**config.mk**
```make
export PLATFORM = ihp-sg13g2
export DESIGN_NAME = demux_sync_sink
export DESIGN_NICKNAME = d
export VERILOG_FILES = /design/src/rtl/demux_sync_sink_pkg.sv /design/src/rtl/hs_sync_rx.sv /design/src/rtl/demux_sync_sink.sv
export SDC_FILE = /design/constraint.sdc
export NUM_CORES = 1
export LEC_CHECK = 0
export ABC_AREA = 1
export BUFFER_PORTS_ARGS = -buffer_cell sg13g2_buf_2
export CAP_MARGIN = 20
export CORE_MARGIN = 20
export CORE_UTILIZATION = 45
export CTS_BUF_LIST = sg13g2_buf_2 sg13g2_buf_4 sg13g2_buf_8
export DETAILED_ROUTE_END_ITERATION = 12
export HOLD_SLACK_MARGIN = 0.06
export PLACE_DENSITY = 0.73
export SYNTH_ARGS = -nofsm -noshare
export SYNTH_HDL_FRONTEND = slang
export SYNTH_HIERARCHICAL = 1
export SYNTH_SLANG_ARGS = --single-unit
```
**constraint.sdc**
```tcl
create_clock -name clk -period 2.41 [get_ports clk]
set_input_delay 0.1205 -clock clk [delete_from_list [all_inputs] [get_ports clk]]
set_output_delay 0.1205 -clock clk [all_outputs]
set_load 0.01 [all_outputs]
```
**src/rtl/demux_sync_sink_pkg.sv**
```systemverilog
// Shared types and helpers for the bundled-data demux sink.
package demux_sync_sink_pkg;

  typedef enum logic {
    CH_IDLE = 1'b0,
    CH_ACK  = 1'b1
  } ch_state_t;

  localparam logic SEL_B0 = 1'b0;
  localparam logic SEL_B1 = 1'b1;

  // Ceiling log2, used to size FIFO pointers at elaboration time.
  function automatic int clog2(input int v);
    int r;
    r = 0;
    for (int i = 0; i < 31; i++) begin
      if ((1 << i) < v) r = i + 1;
    end
    return r;
  endfunction

endpackage

```
**src/rtl/hs_sync_rx.sv**
```systemverilog
// One 4-phase receive channel: request synchroniser, IDLE/ACK FSM and ack flop.
module hs_sync_rx
  import demux_sync_sink_pkg::*;
#(
  parameter int SYNC_STAGES = 2
) (
  input  logic clk,
  input  logic rst,
  input  logic req_i,
  input  logic grant_i,
  output logic want_o,
  output logic ack_o
);

  logic [SYNC_STAGES-1:0] sync_q;
  ch_state_t              state_q, state_d;
  logic                   ack_q, ack_d;
  logic                   rs;

  assign rs    = sync_q[SYNC_STAGES-1];
  assign ack_o = ack_q;

  // Request synchroniser chain; rs is the last flop.
  always_ff @(posedge clk or negedge rst) begin
    if (!rst) sync_q <= '0;
    else      sync_q <= {sync_q[SYNC_STAGES-2:0], req_i};
  end

  // Channel state and acknowledge registers.
  always_ff @(posedge clk or negedge rst) begin
    if (!rst) begin
      state_q <= CH_IDLE;
      ack_q   <= 1'b0;
    end else begin
      state_q <= state_d;
      ack_q   <= ack_d;
    end
  end

  // Ask for a push only while idle; ack goes high on the push edge and
  // drops once the synchronised request has returned to zero.
  always_comb begin
    state_d = state_q;
    ack_d   = ack_q;
    want_o  = 1'b0;
    case (state_q)
      CH_IDLE: begin
        want_o = rs;
        if (rs && grant_i) begin
          state_d = CH_ACK;
          ack_d   = 1'b1;
        end
      end
      CH_ACK: begin
        if (!rs) begin
          state_d = CH_IDLE;
          ack_d   = 1'b0;
        end
      end
    endcase
  end

endmodule

```
**src/rtl/demux_sync_sink.sv**
```systemverilog
// Clocked sink for the two demux branches: sync, capture, tag and queue words.
module demux_sync_sink
  import demux_sync_sink_pkg::*;
#(
  parameter int N           = 32,
  parameter int SYNC_STAGES = 2,
  parameter int DEPTH       = 2
) (
  input  logic         clk,
  input  logic         rst,
  input  logic         r0_i,
  output logic         a0_o,
  input  logic [N-1:0] d0_i,
  input  logic         r1_i,
  output logic         a1_o,
  input  logic [N-1:0] d1_i,
  output logic         v_o,
  input  logic         rdy_i,
  output logic [N-1:0] d_o,
  output logic         sel_o
);

  localparam int AW = clog2(DEPTH);
  localparam int CW = AW + 1;

  logic          want0, want1, grant0, grant1;
  logic          full, push, pop;
  logic [N:0]    push_word, head, last_q;
  logic [N:0]    mem_q [DEPTH];
  logic [AW-1:0] wptr_q, wptr_d, rptr_q, rptr_d;
  logic [CW-1:0] cnt_q, cnt_d;

  hs_sync_rx #(.SYNC_STAGES(SYNC_STAGES)) u_rx0 (
    .clk(clk), .rst(rst), .req_i(r0_i), .grant_i(grant0), .want_o(want0), .ack_o(a0_o)
  );

  hs_sync_rx #(.SYNC_STAGES(SYNC_STAGES)) u_rx1 (
    .clk(clk), .rst(rst), .req_i(r1_i), .grant_i(grant1), .want_o(want1), .ack_o(a1_o)
  );

  // Full is judged on the registered count only, so a same-cycle pop never
  // opens space for a push. Branch 0 wins a tie.
  assign full      = (cnt_q == CW'(DEPTH));
  assign grant0    = want0 && !full;
  assign grant1    = want1 && !want0 && !full;
  assign push      = grant0 || grant1;
  assign push_word = grant0 ? {SEL_B0, d0_i} : {SEL_B1, d1_i};

  assign v_o  = (cnt_q != '0);
  assign pop  = v_o && rdy_i;
  assign head = mem_q[rptr_q];

  // When empty, show the last word popped (zero after reset).
  assign {sel_o, d_o} = v_o ? head : last_q;

  // Pointer and occupancy next-state.
  always_comb begin
    wptr_d = wptr_q;
    rptr_d = rptr_q;
    cnt_d  = cnt_q;
    if (push) wptr_d = wptr_q + AW'(1);
    if (pop)  rptr_d = rptr_q + AW'(1);
    if (push && !pop) cnt_d = cnt_q + CW'(1);
    if (!push && pop) cnt_d = cnt_q - CW'(1);
  end

  // FIFO pointers and count.
  always_ff @(posedge clk or negedge rst) begin
    if (!rst) begin
      wptr_q <= '0;
      rptr_q <= '0;
      cnt_q  <= '0;
    end else begin
      wptr_q <= wptr_d;
      rptr_q <= rptr_d;
      cnt_q  <= cnt_d;
    end
  end

  // Storage: capture the tagged word on the push edge; data bypasses the
  // synchroniser because bundling keeps it stable well before rs rises.
  always_ff @(posedge clk or negedge rst) begin
    if (!rst) begin
      for (int i = 0; i < DEPTH; i++) mem_q[i] <= '0;
    end else if (push) begin
      mem_q[wptr_q] <= push_word;
    end
  end

  // Remember the word being popped so the output holds it once empty.
  always_ff @(posedge clk or negedge rst) begin
    if (!rst)     last_q <= '0;
    else if (pop) last_q <= head;
  end

endmodule

```
**ihp-sg13g2_excerpts/config.mk**
```make
# Some lines of ihp-sg13g2/config.mk
# A value set with ?= is a default, which the design's own settings replace.
export DONT_USE_CELLS += \
sg13g2_lgcp_1 \
sg13g2_sighold \
sg13g2_slgcp_1 \
sg13g2_dfrbp_2
export IO_PLACER_V ?= Metal2
export IO_PLACER_H ?= Metal3
export CORE_MARGIN ?= 17.5
export PLACE_DENSITY ?= 0.65
export MIN_ROUTING_LAYER    ?= Metal2
export MAX_ROUTING_LAYER    ?= Metal5
```
**ihp-sg13g2_excerpts/tech.lef**
```lef
# Some lines of ihp-sg13g2/lef/sg13g2_tech.lef
LAYER Metal2
  TYPE ROUTING ;
  DIRECTION VERTICAL ;
  PITCH 0.48 ;
  WIDTH 0.20 ;
END Metal2
LAYER Metal3
  TYPE ROUTING ;
  DIRECTION HORIZONTAL ;
  PITCH 0.42 ;
  WIDTH 0.20 ;
END Metal3
LAYER Metal4
  TYPE ROUTING ;
  DIRECTION VERTICAL ;
  PITCH 0.48 ;
  WIDTH 0.20 ;
END Metal4
LAYER Metal5
  TYPE ROUTING ;
  DIRECTION HORIZONTAL ;
  PITCH 0.42 ;
  WIDTH 0.20 ;
END Metal5
# Some lines of ihp-sg13g2/lef/sg13g2_stdcell.lef
SITE CoreSite
  CLASS CORE ;
  SIZE 0.48 BY 3.78 ;
END CoreSite
```
**ihp-sg13g2_excerpts/setRC.tcl**
```tcl
# Some lines of ihp-sg13g2/setRC.tcl
# Resistance in kohm and capacitance in pF, per um of wire. Final timing uses extracted values instead.
set_layer_rc -layer Metal2 -resistance 2.53519E-03 -capacitance 1.69121E-04
set_layer_rc -layer Metal3 -resistance 1.54329E-03 -capacitance 1.82832E-04
set_layer_rc -layer Metal4 -resistance 6.31424E-04 -capacitance 1.66454E-04
set_layer_rc -layer Metal5 -resistance 6.84051E-04 -capacitance 8.57431E-05
set_wire_rc -signal -resistance 2.07259E-03 -capacitance 1.73072E-04
set_wire_rc -clock -resistance 2.48603E-03 -capacitance 1.44812E-04
```
**ihp-sg13g2_excerpts/cells.lib**
```liberty
/* An excerpt, not the whole library; the values are those that the flow read. It holds, for a
   selection of cell families, the type with the most instances after synthesis of run 1. It also
   covers part of the worst setup path after synthesis of run 1. Delay tables are given for some
   arcs of that path. Of an arc's conditions, only those that set its delay on the path are kept.
   Everything else is left out. */
/* ihp-sg13g2/lib/sg13g2_stdcell_typ_1p20V_25C.lib */
library (sg13g2_stdcell_typ_1p20V_25C) {
  delay_model : table_lookup;
  capacitive_load_unit (1,pf);
  leakage_power_unit : "1pW";
  time_unit : "1ns";
  voltage_unit : "1V";
  nom_temperature : 25;
  nom_voltage : 1.2;
  operating_conditions (sg13g2_stdcell_typ_1p20V_25C) {
    process : 1;
    temperature : 25;
    voltage : 1.2;
  }
  lu_table_template (TIMING_DELAY_7x7ds1) {
    variable_1 : input_net_transition;
    variable_2 : total_output_net_capacitance;
  }
  cell (sg13g2_dfrbpq_1) {
    area : 48.9888;
    cell_leakage_power : 510.516;
    pin (Q) {
      direction : "output";
      function : "IQ";
    }
    pin (CLK) {
      direction : "input";
      capacitance : 0.00276968;
    }
    pin (D) {
      direction : "input";
      capacitance : 0.00141962;
    }
    pin (RESET_B) {
      direction : "input";
      capacitance : 0.00508666;
    }
    ff (IQ,IQN) {
      clear : "RESET_B'";
      clocked_on : "CLK";
      next_state : "D";
    }
  }
  cell (sg13g2_mux2_1) {
    area : 18.144;
    pin (X) {
      direction : "output";
      function : "(!S*A0)+(S*A1)";
      timing () {
        related_pin : "S";
        timing_sense : negative_unate;
        timing_type : combinational;
        when : "(A0 * !A1)";
        cell_fall (TIMING_DELAY_7x7ds1) {
          index_1 ("0.0186, 0.0966, 0.174, 0.3294, 0.6408, 1.263, 2.5074");
          index_2 ("0.001, 0.0234, 0.039, 0.0648, 0.108, 0.18, 0.3");
          values ( \
            "0.138607, 0.204684, 0.240811, 0.299048, 0.395457, 0.555442, 0.821987", \
            "0.171992, 0.237997, 0.274246, 0.332492, 0.428918, 0.58914, 0.855724", \
            "0.193266, 0.259153, 0.295551, 0.353757, 0.450214, 0.610351, 0.876965", \
            "0.223782, 0.289763, 0.326061, 0.384371, 0.480781, 0.640974, 0.90745", \
            "0.268417, 0.334422, 0.370815, 0.429111, 0.525507, 0.685743, 0.952196", \
            "0.330238, 0.396961, 0.433315, 0.491585, 0.588106, 0.748273, 1.01484", \
            "0.412935, 0.481315, 0.517845, 0.576458, 0.672935, 0.833431, 1.0999" \
          );
        }
      }
    }
    pin (A0) {
      direction : "input";
      capacitance : 0.00278055;
    }
    pin (A1) {
      direction : "input";
      capacitance : 0.00288461;
    }
    pin (S) {
      direction : "input";
      capacitance : 0.00505031;
    }
  }
  cell (sg13g2_nand2_1) {
    area : 7.2576;
    cell_leakage_power : 81.2456;
    pin (Y) {
      direction : "output";
      function : "!(A*B)";
    }
    pin (A) {
      direction : "input";
      capacitance : 0.00288593;
    }
    pin (B) {
      direction : "input";
      capacitance : 0.00297812;
    }
  }
  cell (sg13g2_nor2_1) {
    area : 7.2576;
    pin (Y) {
      direction : "output";
      function : "!(A+B)";
      timing () {
        related_pin : "B";
        timing_sense : negative_unate;
        timing_type : combinational;
        cell_rise (TIMING_DELAY_7x7ds1) {
          index_1 ("0.0186, 0.0966, 0.174, 0.3294, 0.6408, 1.263, 2.5074");
          index_2 ("0.001, 0.0234, 0.039, 0.0648, 0.108, 0.18, 0.3");
          values ( \
            "0.0354437, 0.167884, 0.257977, 0.406183, 0.654438, 1.06774, 1.75696", \
            "0.0583183, 0.203188, 0.293381, 0.442158, 0.690831, 1.10461, 1.79402", \
            "0.0706742, 0.236449, 0.327929, 0.476635, 0.725244, 1.14, 1.82824", \
            "0.0875366, 0.294866, 0.395804, 0.54924, 0.798443, 1.21217, 1.90141", \
            "0.110238, 0.382659, 0.507416, 0.682432, 0.944948, 1.36212, 2.05097", \
            "0.139966, 0.503209, 0.664244, 0.885028, 1.19355, 1.64636, 2.34522", \
            "0.178398, 0.659607, 0.878351, 1.16965, 1.5666, 2.11326, 2.89652" \
          );
        }
      }
    }
    pin (A) {
      direction : "input";
      capacitance : 0.00304068;
    }
    pin (B) {
      direction : "input";
      capacitance : 0.00291906;
    }
  }
  cell (sg13g2_o21ai_1) {
    area : 9.072;
    cell_leakage_power : 126.64;
    pin (Y) {
      direction : "output";
      function : "!((A1+A2)*B1)";
      timing () {
        related_pin : "A1";
        timing_sense : negative_unate;
        timing_type : combinational;
        cell_fall (TIMING_DELAY_7x7ds1) {
          index_1 ("0.0186, 0.0966, 0.174, 0.3294, 0.6408, 1.263, 2.5074");
          index_2 ("0.001, 0.0234, 0.039, 0.0648, 0.108, 0.18, 0.3");
          values ( \
            "0.0463427, 0.141384, 0.206096, 0.312835, 0.491527, 0.788969, 1.28459", \
            "0.0732122, 0.176555, 0.241735, 0.348663, 0.527427, 0.824863, 1.32033", \
            "0.089886, 0.206298, 0.274053, 0.382101, 0.560917, 0.858647, 1.35448", \
            "0.11147, 0.254549, 0.329951, 0.444608, 0.626838, 0.925009, 1.42063", \
            "0.137592, 0.328458, 0.419869, 0.550991, 0.749079, 1.05726, 1.55546", \
            "0.166737, 0.433131, 0.552685, 0.716619, 0.949946, 1.29328, 1.81636", \
            "0.199399, 0.565233, 0.732938, 0.954609, 1.25187, 1.66783, 2.264" \
          );
        }
      }
    }
    pin (A1) {
      direction : "input";
      capacitance : 0.00337155;
    }
    pin (A2) {
      direction : "input";
      capacitance : 0.0033406;
    }
    pin (B1) {
      direction : "input";
      capacitance : 0.00320963;
    }
  }
}
```
# Word level (Yosys, flattened, before mapping)
# Cells that the tools add are included.
# op_classes
add_sub_neg,4
n_eq_ne,5
bitwise_logic,4
order_cmp,3
reduce_logical,18
n_mux,24
# op_table
operator,n
2-to-1 mux 33 bit,6
bitwise mux 66 bit,1
demux 33 bit (select 1 bit),1
2-to-1 mux 1 bit,10
logical AND 1 bit,9
case mux 1 bit (2 select lines),4
">= comparator 2 bit, second input constant",2
zero test 1 bit,4
2-to-1 mux 2 bit,2
"!= test 2 x 1 -> 1 bit, second input constant",2
"!= test 2 bit, second input constant",2
NOT 1 -> 2 bit,2
AND reduction 2 bit,2
nonzero test 2 bit,2
"adder 1 bit, second input constant",2
"adder 2 x 1 -> 2 bit, second input constant",1
"== test 2 bit, second input constant",1
"< comparator 2 x 1 -> 1 bit, second input constant",1
NOT 1 bit,2
"subtractor 2 x 1 -> 2 bit, second input constant",1
logical OR 1 bit,1
# totals
out_inout_bits,36
elab_cells,70
reg_bits,111
inputBits,69

# Longest topological paths before layout
# Gate-level depths: netlist of run 1.
# depth
ltp_word,8
ltp_mapped,9
depth_no_buf,8

# Hierarchy
# Netlist of run 1, hierarchy kept.
# modules_own_cells
mod,area_per_inst_um2,cells_per_inst,n_inst
demux_sync_sink,9647.2,631,1
hs_sync_rx,274.0,13,2

# Worst setup path after synthesis of run 1
# No wires, ideal clock.
# synth_path
path_type,register to register
start,register u_rx0.sync_q[1]
end,register mem_q[0] (netlist name)
t_arrival_ps,898
slack_ps,1390
setup_ps,122
path_buffers,3
stages_incl_launch_ff,9
cell_sequence,dfrbpq_1 -> inv_4 -> nor2_1 -> o21ai_1 -> buf_4 -> nor2b_2 -> buf_8 -> buf_8 -> mux2_1
# synth_via
elab_chain_len,5
# synth_lines
item,line_no,text
start: declaration,hs_sync_rx.sv:15,logic [SYNC_STAGES-1:0] sync_q;
start signal: assignment,hs_sync_rx.sv:26,"else sync_q <= {sync_q[SYNC_STAGES-2:0], req_i};"
2-to-1 mux 1 bit *,hs_sync_rx.sv:46,case (state_q)
via want0,demux_sync_sink.sv:26,"logic want0, want1, grant0, grant1;"
zero test 1 bit,demux_sync_sink.sv:45,assign grant1 = want1 && !want0 && !full;
logical AND 1 bit (2 in a row),demux_sync_sink.sv:45,
logical OR 1 bit,demux_sync_sink.sv:46,assign push = grant0 || grant1;
end signal: indexed assignment,demux_sync_sink.sv:86,mem_q[wptr_q] <= push_word;
end: declaration,demux_sync_sink.sv:29,logic [N:0] mem_q [DEPTH];
# Mark *: on every way through the listed nets, which the timed path passes. The rest lies on a longest branch.
# A chain may end at the register's enable or synchronous reset.

# Final worst setup path of run 1
# layout_path
start,register u_rx0.sync_q[1]
end,register mem_q[35] (netlist name)
# The elaborated chain is that of the path after synthesis.

# Use of the excerpt's cells after synthesis of run 1
# synth_cells_by_type
cell,n,area_um2
nand2_1,173,1255.6
o21ai_1,165,1496.9
dfrbpq_1,111,5437.8
mux2_1,32,580.6
nor2_1,5,36.3
types not in the excerpt (15),171,1388.0
all cells,657,10195.1

# Worst setup path after synthesis of run 1, arc by arc
# No wires, ideal clock.
# synth_launch
path_type,register to register
launch_clk_at_ns,0.0000
# synth_path_arcs
cell,pins,edge_in_out,input_slew_ns,load_pF,arc_delay_ns
dfrbpq_1,CLK -> Q,rise -> rise,0.0000,0.0145,0.1867
inv_4,A -> Y,rise -> fall,0.0691,0.0112,0.0347
nor2_1,B -> Y,fall -> rise,0.0232,0.0124,0.1048
o21ai_1,A1 -> Y,rise -> fall,0.1212,0.0036,0.0907
buf_4,A -> X,fall -> fall,0.0518,0.0268,0.0964
nor2b_2,A -> Y,fall -> rise,0.0361,0.0087,0.0588
buf_8,A -> X,rise -> rise,0.0565,0.0465,0.0922
buf_8,A -> X,rise -> rise,0.0379,0.0510,0.0848
mux2_1,S -> X,rise -> fall,0.0393,0.0014,0.1487
# synth_capture
t_arrival_ns,0.8978
t_required_ns,2.2881
slack_ns,1.3902

==> flow_summary.toml, run 1 <==
[power_and_ir_drop]
powerDensity_mw_per_mm2 = 637
power_mw = 7.36
max-vdd-ir-drop_uv = 13400
p_leak_nw = 723

[timing]
rsz0062_at_grt = "no"
fin_hold_ws_ns = 0.138
tightest_slew_ns = 0.360
fin_crit_sh_pct = 66.4
hold_violations = 0
layout_setup_ws_ns = 0.810
period_needed_ns = 1.60
slew_viol_final = 0
setup-tns-final_ns = 0
drv_fanout = 1
finalSetupViolCount = 0
relSlewSlack_pct = 85.6
fmax_mhz = 625
clock_skew_ns = 0.00450

[run_status]
violations = "fanout limit"
status = "finished, violations left"

[detailed_routing]
routed_wl_um = 18500
wl_per_cell_um = 22.8
wl_metal3_um = 8100
drc = 0
dr_wl_metal4_um = 519
firstDrtPassIters = 5
wl_metal2_um = 9880
final_antenna_net_count = 0
vias = 4506
via_per_inst = 5.55
first_iter_violations = 188

[global_route]
grt_pass1_vias = 4814
grt_usage_pct = 6.92
metal3_usage_pct = 11.0
grt_busiest_layer = "Metal2"
grt-ovfl-total = 0
grt_use_metal2_pct = 17.5
grt_util_metal4_pct = 0
grt_max_degree = 17
grt_first_pass_wirelength_um = 29400
antenna_found_initial = 0

[critical_path]
critical_path_class = "reg2reg"
cp_max_fo = 8
cp.required_ns = 2.49
cp_data_arrival_time_ns = 1.68
crit_path_end_kind = "flip-flop"
reg2reg_to = "mem_q[35]"
r2r_start = "u_rx0/sync_q[1]"
reg2reg_depth = 9
start_kind = "flip-flop"
ff2ff_setup_slack_ns = 0.81

[cells_and_area]
multi_input_area_mm2 = 0.00359
seqCellArea_mm2 = 0.00544
areaGrowthSynthToFinish_pct = 13.4
drive_above_1_share_pct = 16.7
fin_nets = 882
fillCellCount = 1267
diodes = 0
instances_no_fill = 812

[placement]
port_buffers = 104
dp.cells = 792
hpwl_um = 15100
pre_cts_ws_ns = 0.813
gp_congestion = 0.554

[clock_tree]
clock_latency_ns = 0.23
clock_path_buffers = 2
clk_pin_slew_ns = 0.04
cts_tree = "done"
cts_buffers = 17
cts_root_buffer = "buf_8"
cts_htree_levels = 4
postCtsSetupBuffers = 0
clock_sinks = 111
ctsHoldBuffers = 2
ctsResizeCount = 0

[yosys]
synthDistinctLibCells = 20
ys_seq_elements = 111
yosys-top-cells-area = "dfrbpq_1 (53%), o21ai_1 (15%), nand2_1 (12%), mux2_1 (5.7%), inv_1 (5.6%)"
syn-num-nets = 726
synthCells = 657
yosys.area.top_type = "dfrbpq_1"
yosysSeqAreaShare_pct = 53.3
ys_warn_count = 5
yosysTopAreaCellShare_pct = 53.3
synthesis.area_mm2 = 0.0102
syn_avg_cell_area_um2 = 15.5

[run]
maxCapViolCount = 0

[floorplanning]
io_pins = 105
n_tap_cell = 0
dieArea_mm2 = 0.0363
dieHeight_um = 191
die_w_um = 191
initial_core_util_pct = 46.0
coreArea_mm2 = 0.0221
rows = 39

[hold_path]
holdCritPathClass = "in2async"
## area by class of cell
class / count / area share [%]
Clock inverter: 1 / 0.0471
Timing Repair Buffer: 179 / 13.1
Multi-Input combinational cell: 395 / 31.1
Inverter: 109 / 5.30
Sequential cell: 111 / 47.0
Clock buffer: 17 / 3.47
## flip-flops by register name (all words and copies together) (netlist names), 2 cells and up
| name | count |
|---|---|
| last_q | 33 |
| u_rx0/sync_q | 2 |
| u_rx1/sync_q | 2 |
| mem_q | 66 |
| cnt_q | 2 |
## metal layers
metal	part of all wire (%)	vias up
Metal5	0	-
Metal4	2.8	0
Metal3	44	82
Metal2	53	1969
Metal1	-	2455
## cell usage after synthesis
cell and instances:
inv_4 3, nor2b_2 1, nand2_1 173, inv_1 104
xnor2_1 4, dfrbpq_1 111, buf_4 7, nor2b_1 1
a21oi_1 3, mux2_1 32, nand3_1 3, nor2_1 5
inv_2 2, buf_2 17, nor2_2 1, xor2_1 1
o21ai_1 165, buf_1 8, nand2_2 6, buf_8 10
## cell usage in the layout, fill, tap and decap left out, types with 4 or more instances in the layout
cell      netlist  final
dfrbpq_1      111    111
nand2_2         6      6
buf_8          10     17
xnor2_1         4      4
buf_2          17    106
nand2_1       173    173
mux2_1         32     32
nor2_1          5      5
buf_1           8     71
inv_1         104    105
o21ai_1       165    165
## worst max path at each step
stage	to	depth (start not counted)	from
final	mem_q[35]	9	u_rx0/sync_q[1]
after global routing	mem_q[35]	9	u_rx0/sync_q[1]
after CTS	mem_q[35]	9	u_rx0/sync_q[1]
after detailed placement	mem_q[35]	9	u_rx0/sync_q[1]
after global placement	mem_q[35]	9	u_rx0/sync_q[1]
after floorplan	mem_q[0]	8	u_rx0/sync_q[1]
## critical path, cell delays in order (launching register included)
cell	delay, ns
dfrbpq_1	0.21
inv_4	0.04
nor2_1	0.12
o21ai_1	0.24
nor2_2	0.19
buf_1	0.15
buf_1	0.15
buf_1	0.19
nand2_1	0.10
o21ai_1	0.07
## per-stage QoR
step                      cell area (um2)  utilization, %
final                               11600            52.2
after global routing                11600            52.2
after CTS                           11600            52.2
after detailed placement            11100            50.2
after global placement              11100            50.2
after floorplan                     10200               -
## where the power goes
group          total [mW]  switching (mW)  internal [mW]
combinational        2.58            1.53           1.05
clock               0.933           0.417          0.516
sequential           3.85           0.201           3.64
## kinds of logic after synthesis
logic type,share of synthesized area (%)
AOI/OAI and AO/OA,14.9
xor gates and xnor gates,0.712
buffers and inverters,11.4
DFF,53.3
muxes,5.69
and+or+nand+nor,13.9
Power figures use the tool's default switching activity.
==> run 2, diff against run 1 <==
==> constraint.sdc (replaced) <==
create_clock -name clk -period 1.65 [get_ports clk]
set_input_delay 0.0825 -clock clk [delete_from_list [all_inputs] [get_ports clk]]
set_output_delay 0.0825 -clock clk [all_outputs]
set_load 0.01 [all_outputs]
==> run 2 against run 1 <==
Compared with the run above: the run still ends with fanout limit unresolved; sequential share of layout area fell by 0.59 points; clock power rose by 47%; die area did not move; global-route usage rose by 0.12 points; sequential power rose by 46%; utilization rose by 0.66 points; first-iteration DRC count fell by 3.7%; critical path depth fell by 1.
==> flow_summary.toml, run 2 (synthesis results as in run 1) <==
[run_status]
status = "finished, violations left"
violations = "fanout limit"

[cells_and_area]
final_area_mm2 = 0.0117
areaGrowthSynthToFinish_pct = 14.8
fillCellCount = 1264
drive_above_1_share_pct = 18.2
final_cell_mix = "nand2_1 (173), o21ai_1 (165), buf_2 (114)"
fin_nets = 893
seqCellArea_mm2 = 0.00544
largest_registers = "mem_q: 66 flops, last_q: 33 flops"
largest_reg_flops = 66
regMostFlops = "mem_q"
multi_input_area_mm2 = 0.00359
layout_commonest_cell = "nand2_1"
diodes = 0

[floorplanning]
die_w_um = 191
initial_core_util_pct = 46.0
dieArea_mm2 = 0.0363
rows = 39
dieHeight_um = 191
n_tap_cell = 0
io_pins = 105
coreArea_mm2 = 0.0221

[timing]
fmax_mhz = 682
finalSetupViolCount = 0
setup-tns-final_ns = 0
layout_setup_ws_ns = 0.184
slew_viol_final = 0
fin_crit_sh_pct = 88.8
drv_fanout = 1
period_needed_ns = 1.47
rsz0062_at_grt = "no"
relSlewSlack_pct = 84.5
hold_violations = 0
tightest_slew_ns = 0.388
clock_skew_ns = 0.00408

[global_route]
antenna_found_initial = 0
grt_usage_pct = 7.04
grt_pass1_vias = 4624
grt_max_degree = 17
grt-ovfl-total = 0
grt_first_pass_wirelength_um = 29600

[critical_path]
cp_max_fo = 8
crit_path_end_kind = "output port"
cp.required_ns = 1.57
cp_data_arrival_time_ns = 1.38
critical_path_class = "reg2out"
start_kind = "flip-flop"

[run]
maxCapViolCount = 0

[placement]
hpwl_um = 15600
place_area_mm2 = 0.0113
gp_congestion = 0.562
port_buffers = 104
pre_cts_ws_ns = 0.215

[power_and_ir_drop]
switching_share_pct = 29.4
power_frac_seq_pct = 51.5
powerDensity_mw_per_mm2 = 933
max-vdd-ir-drop_uv = 11900
p_comb_share_pct = 36.0
p_switching_mw = 3.21
internal-power_mw = 7.71
p_leak_nw = 714
clkPwrFrac_pct = 12.6

[hold_path]
holdCritPathClass = "in2async"

[detailed_routing]
final_antenna_net_count = 0
routed_wl_um = 19000
vias = 4571
drc = 0
firstDrtPassIters = 4
wl_per_cell_um = 23.1
first_iter_violations = 181
via_per_inst = 5.55

[clock_tree]
ctsResizeCount = 0
clk_pin_slew_ns = 0.03
clock_path_buffers = 2
cts_root_buffer = "buf_8"
cts_htree_levels = 4
cts_buffers = 17
postCtsSetupBuffers = 0
clock_sinks = 111
clock_latency_ns = 0.23
cts_tree = "done"
[run 2: cell count changes in the layout (fill, tap and decap cells not counted), sizes merged]
| cell | previous run | this run |
|---|---|---|
| buf | 194 | 205 |
[run 2: final cells by class]
cell class	count	share of cell area (%)
Clock buffer	17	3.42
Clock inverter	1	0.0465
Inverter	109	5.24
Multi-Input combinational cell	395	30.7
Sequential cell	111	46.4
Timing Repair Buffer	190	14.1
[run 2: metrics by stage]
| step | cells | hold slack, ns | power [mW] | util (%) |
|---|---|---|---|---|
| CTS | 823 | 0.0628 | 11.0 | 52.9 |
| global placement | 803 | 0.177 | 9.43 | 50.9 |
| detailed placement | 803 | 0.177 | 9.61 | 50.9 |
| finish | 823 | 0.0701 | 10.9 | 52.9 |
| global route | 823 | 0.0624 | 11.6 | 52.9 |
| floorplan | 657 | 0.115 | 8.35 | - |
[run 2: worst paths after layout]
path	start	to	slack, ns	cells after the start
worst max register to register	u_rx0/sync_q[1]	mem_q[41]	0.20	8
worst max-delay path	cnt_q[0]	d_o[10]	0.18	8
worst min register to register	u_rx0/sync_q[0]	u_rx0/sync_q[1]	0.20	0
max in group asynchronous	rst	mem_q[14]	1.03	4
min in group clk	d1_i[24]	mem_q[57]	0.14	5
worst min-delay path	rst	last_q[30]	0.07	1
[run 2: power by group through the flow]
stage                     clock, mW  sequential (mW)  combinational (mW)
after floorplan                   0             5.56                2.78
after global placement            0             5.63                3.81
after CTS                      1.40             5.63                3.98
after detailed placement          0             5.66                3.95
after global routing           1.47             5.70                4.39
final                          1.37             5.62                3.93
[run 2: critical path, cell delays in order (launching register included)]
cell,delay [ns]
dfrbpq_1,0.24
nor2_1,0.10
inv_1,0.14
buf_2,0.18
buf_2,0.15
buf_2,0.11
nand2_1,0.07
o21ai_1,0.06
buf_2,0.11
[run 2: metal layers]
metal | GRT usage, % | wire [um] | vias up
Metal4 | 0 | 362 | 0
Metal2 | 18.3 | 10700 | 2019
Metal1 | - | - | 2481
Metal5 | 0 | 0 | -
Metal3 | 10.8 | 7990 | 71
[run 2: timing repair]
item	CTS	global route
hold buffers	2	0
setup endpoints to repair	0	0
endpoints found under the hold margin	2	0
==> run 3, diff against run 2 <==
--- a/config.mk
+++ b/config.mk
@@ -13,7 +13,7 @@
 export CTS_BUF_LIST = sg13g2_buf_2 sg13g2_buf_4 sg13g2_buf_8
 export DETAILED_ROUTE_END_ITERATION = 12
 export HOLD_SLACK_MARGIN = 0.06
-export PLACE_DENSITY = 0.73
+export PLACE_DENSITY = 0.76
 export SYNTH_ARGS = -nofsm -noshare
 export SYNTH_HDL_FRONTEND = slang
 export SYNTH_HIERARCHICAL = 1
==> constraint.sdc (replaced) <==
create_clock -name clk -period 1.2 [get_ports clk]
set_input_delay 0.06 -clock clk [delete_from_list [all_inputs] [get_ports clk]]
set_output_delay 0.06 -clock clk [all_outputs]
set_load 0.01 [all_outputs]
==> run 3 against run 2 <==
Compared with the run above: the flow still finishes with violations (fanout limit); final area is 3.6% higher; worst setup slack worse by 0.12 ns; sequential power grew 37%; wire length fell by 8.3%; sequential cell count unchanged; worst hold slack better by 0.0076 ns; critical path type is now reg2reg.
==> flow_summary.toml, run 3 (synthesis results as in run 1) <==
[timing]
tightest_slew_ns = 0.299
finalSetupViolCount = 0
rsz0062_at_grt = "yes"
fin_crit_sh_pct = 94.6
relSlewSlack_pct = 88.1
clock_skew_ns = 0.00311
drv_fanout = 1
period_needed_ns = 1.13
fmax_mhz = 881
layout_setup_ws_ns = 0.0653
hold_violations = 0
slew_viol_final = 0

[critical_path]
critPathMaxStageDelay_ns = 0.25
crit_chain = "nor2_2, nor2b_1, buf_4, buf_1, nand2_1, o21ai_1"
crit_family = "simple AND/OR/NAND/NOR gates"
cp.required_ns = 1.30
critical_path_class = "reg2reg"
startpoint = "cnt_q[0]"
reg2reg_to = "last_q[13]"
ff2ff_setup_slack_ns = 0.07
r2r_start = "cnt_q[0]"
path_buf_inv = 2
cp_data_arrival_time_ns = 1.23
crit_path_end_kind = "flip-flop"
cpMaxStageDelayCell = "nor2b_1"
reg2reg_depth = 6
start_kind = "flip-flop"
cp_max_fo = 8

[floorplanning]
dieArea_mm2 = 0.0363
die_w_um = 191
io_pins = 105
dieHeight_um = 191
n_tap_cell = 0
coreArea_mm2 = 0.0221
initial_core_util_pct = 46.0
rows = 39

[placement]
gp_congestion = 0.531
port_buffers = 104
dp.cells = 805
pre_cts_ws_ns = 0.0280
hpwl_um = 14000

[global_route]
antenna_found_initial = 0
grt_max_degree = 17
grt-ovfl-total = 0
grt_first_pass_wirelength_um = 27200
grt_pass1_vias = 4335
grt_usage_pct = 6.50

[cells_and_area]
fin_nets = 900
diodes = 0
regMostFlops = "mem_q"
layout_commonest_cell = "nand2_1"
instances_no_fill = 830
drive_above_1_share_pct = 23.0
largest_reg_flops = 66
utilization_pct = 54.8
largest_registers = "mem_q: 66 flops, last_q: 33 flops"
final_cell_mix = "nand2_1 (173), o21ai_1 (165), buf_2 (122)"
areaGrowthSynthToFinish_pct = 19.0

[clock_tree]
cts_htree_levels = 4
cts_root_buffer = "buf_8"
clock_latency_ns = 0.23
clock_sinks = 111
clk_pin_slew_ns = 0.03
cts_buffers = 17
clock_path_buffers = 2
cts_tree = "done"

[power_and_ir_drop]
max-vdd-ir-drop_uv = 28700
powerDensity_mw_per_mm2 = 1270
p_leak_nw = 702
power_mw = 15.4

[detailed_routing]
firstDrtPassIters = 4
dr_wl_metal4_um = 263
first_iter_violations = 141
routed_wl_um = 17400
wl_per_cell_um = 21.0
drc = 0
vias = 4350
wl_metal2_um = 9900
wl_metal3_um = 7270
via_per_inst = 5.24
final_antenna_net_count = 0

[run]
maxCapViolCount = 0

[hold_path]
holdCritPathClass = "in2async"

[run_status]
violations = "fanout limit"
status = "finished, violations left"
run 3: cell count changes in the layout (fill, tap and decap cells not counted), sizes merged:
| cell | delta |
|---|---|
| buf | +7 |
run 3: repair_timing:
item,CTS,global route
setup buffers,1,4
hold endpoints to repair,2,0
hold buffers,2,0
resized for setup,7,14
pin swaps,1,4
setup endpoints to repair,31,68
gates cloned,0,0
run 3: final cells by class:
cell class	count	area [um2]
Sequential cell	111	5450
Fill cell	1244	10000
Clock buffer	17	401
Clock inverter	1	5.44
Timing Repair Buffer	197	2060
Multi-Input combinational cell	395	3600
Inverter	109	619
run 3: worst reg2reg max path: stages (launching register included):
cell      delay, ns
dfrbpq_2       0.22
nor2_2         0.07
nor2b_1        0.25
buf_4          0.21
buf_1          0.13
nand2_1        0.08
o21ai_1        0.05
run 3: report_power, final:
part	switching, mW	internal [mW]	total, mW
Sequential	0.392	7.33	7.72
Clock	0.823	1.04	1.86
Combinational	3.11	2.74	5.85
run 3: worst max path at each step:
stage | slack (ns) | endpoint | depth (start not counted)
floorplan | 0.18 | mem_q[0] | 8
global placement | 0.05 | mem_q[44] | 8
detailed placement | 0.03 | mem_q[60] | 8
CTS | 0.01 | d_o[1] | 7
global route | -0.02 | last_q[13] | 6
finish | 0.07 | last_q[13] | 6
run 3: per-layer routing:
layer   GRT usage [%]  up-vias  part of all wire (%)
Metal3           10.1       53                    42
Metal2           16.7     1797                    57
Metal5              0        -                     0
Metal1              -     2500                     -
Metal4              0        0                   1.5
run 3: metrics by stage:
stage,hold WS [ns],setup TNS [ns],cell area (um2)
global placement,0.163,0,11600
detailed placement,0.162,0,11600
global route,0.0778,-0.0564,12100
CTS,0.0718,0,12000
floorplan,0.0922,0,10200
finish,0.0777,0,12100
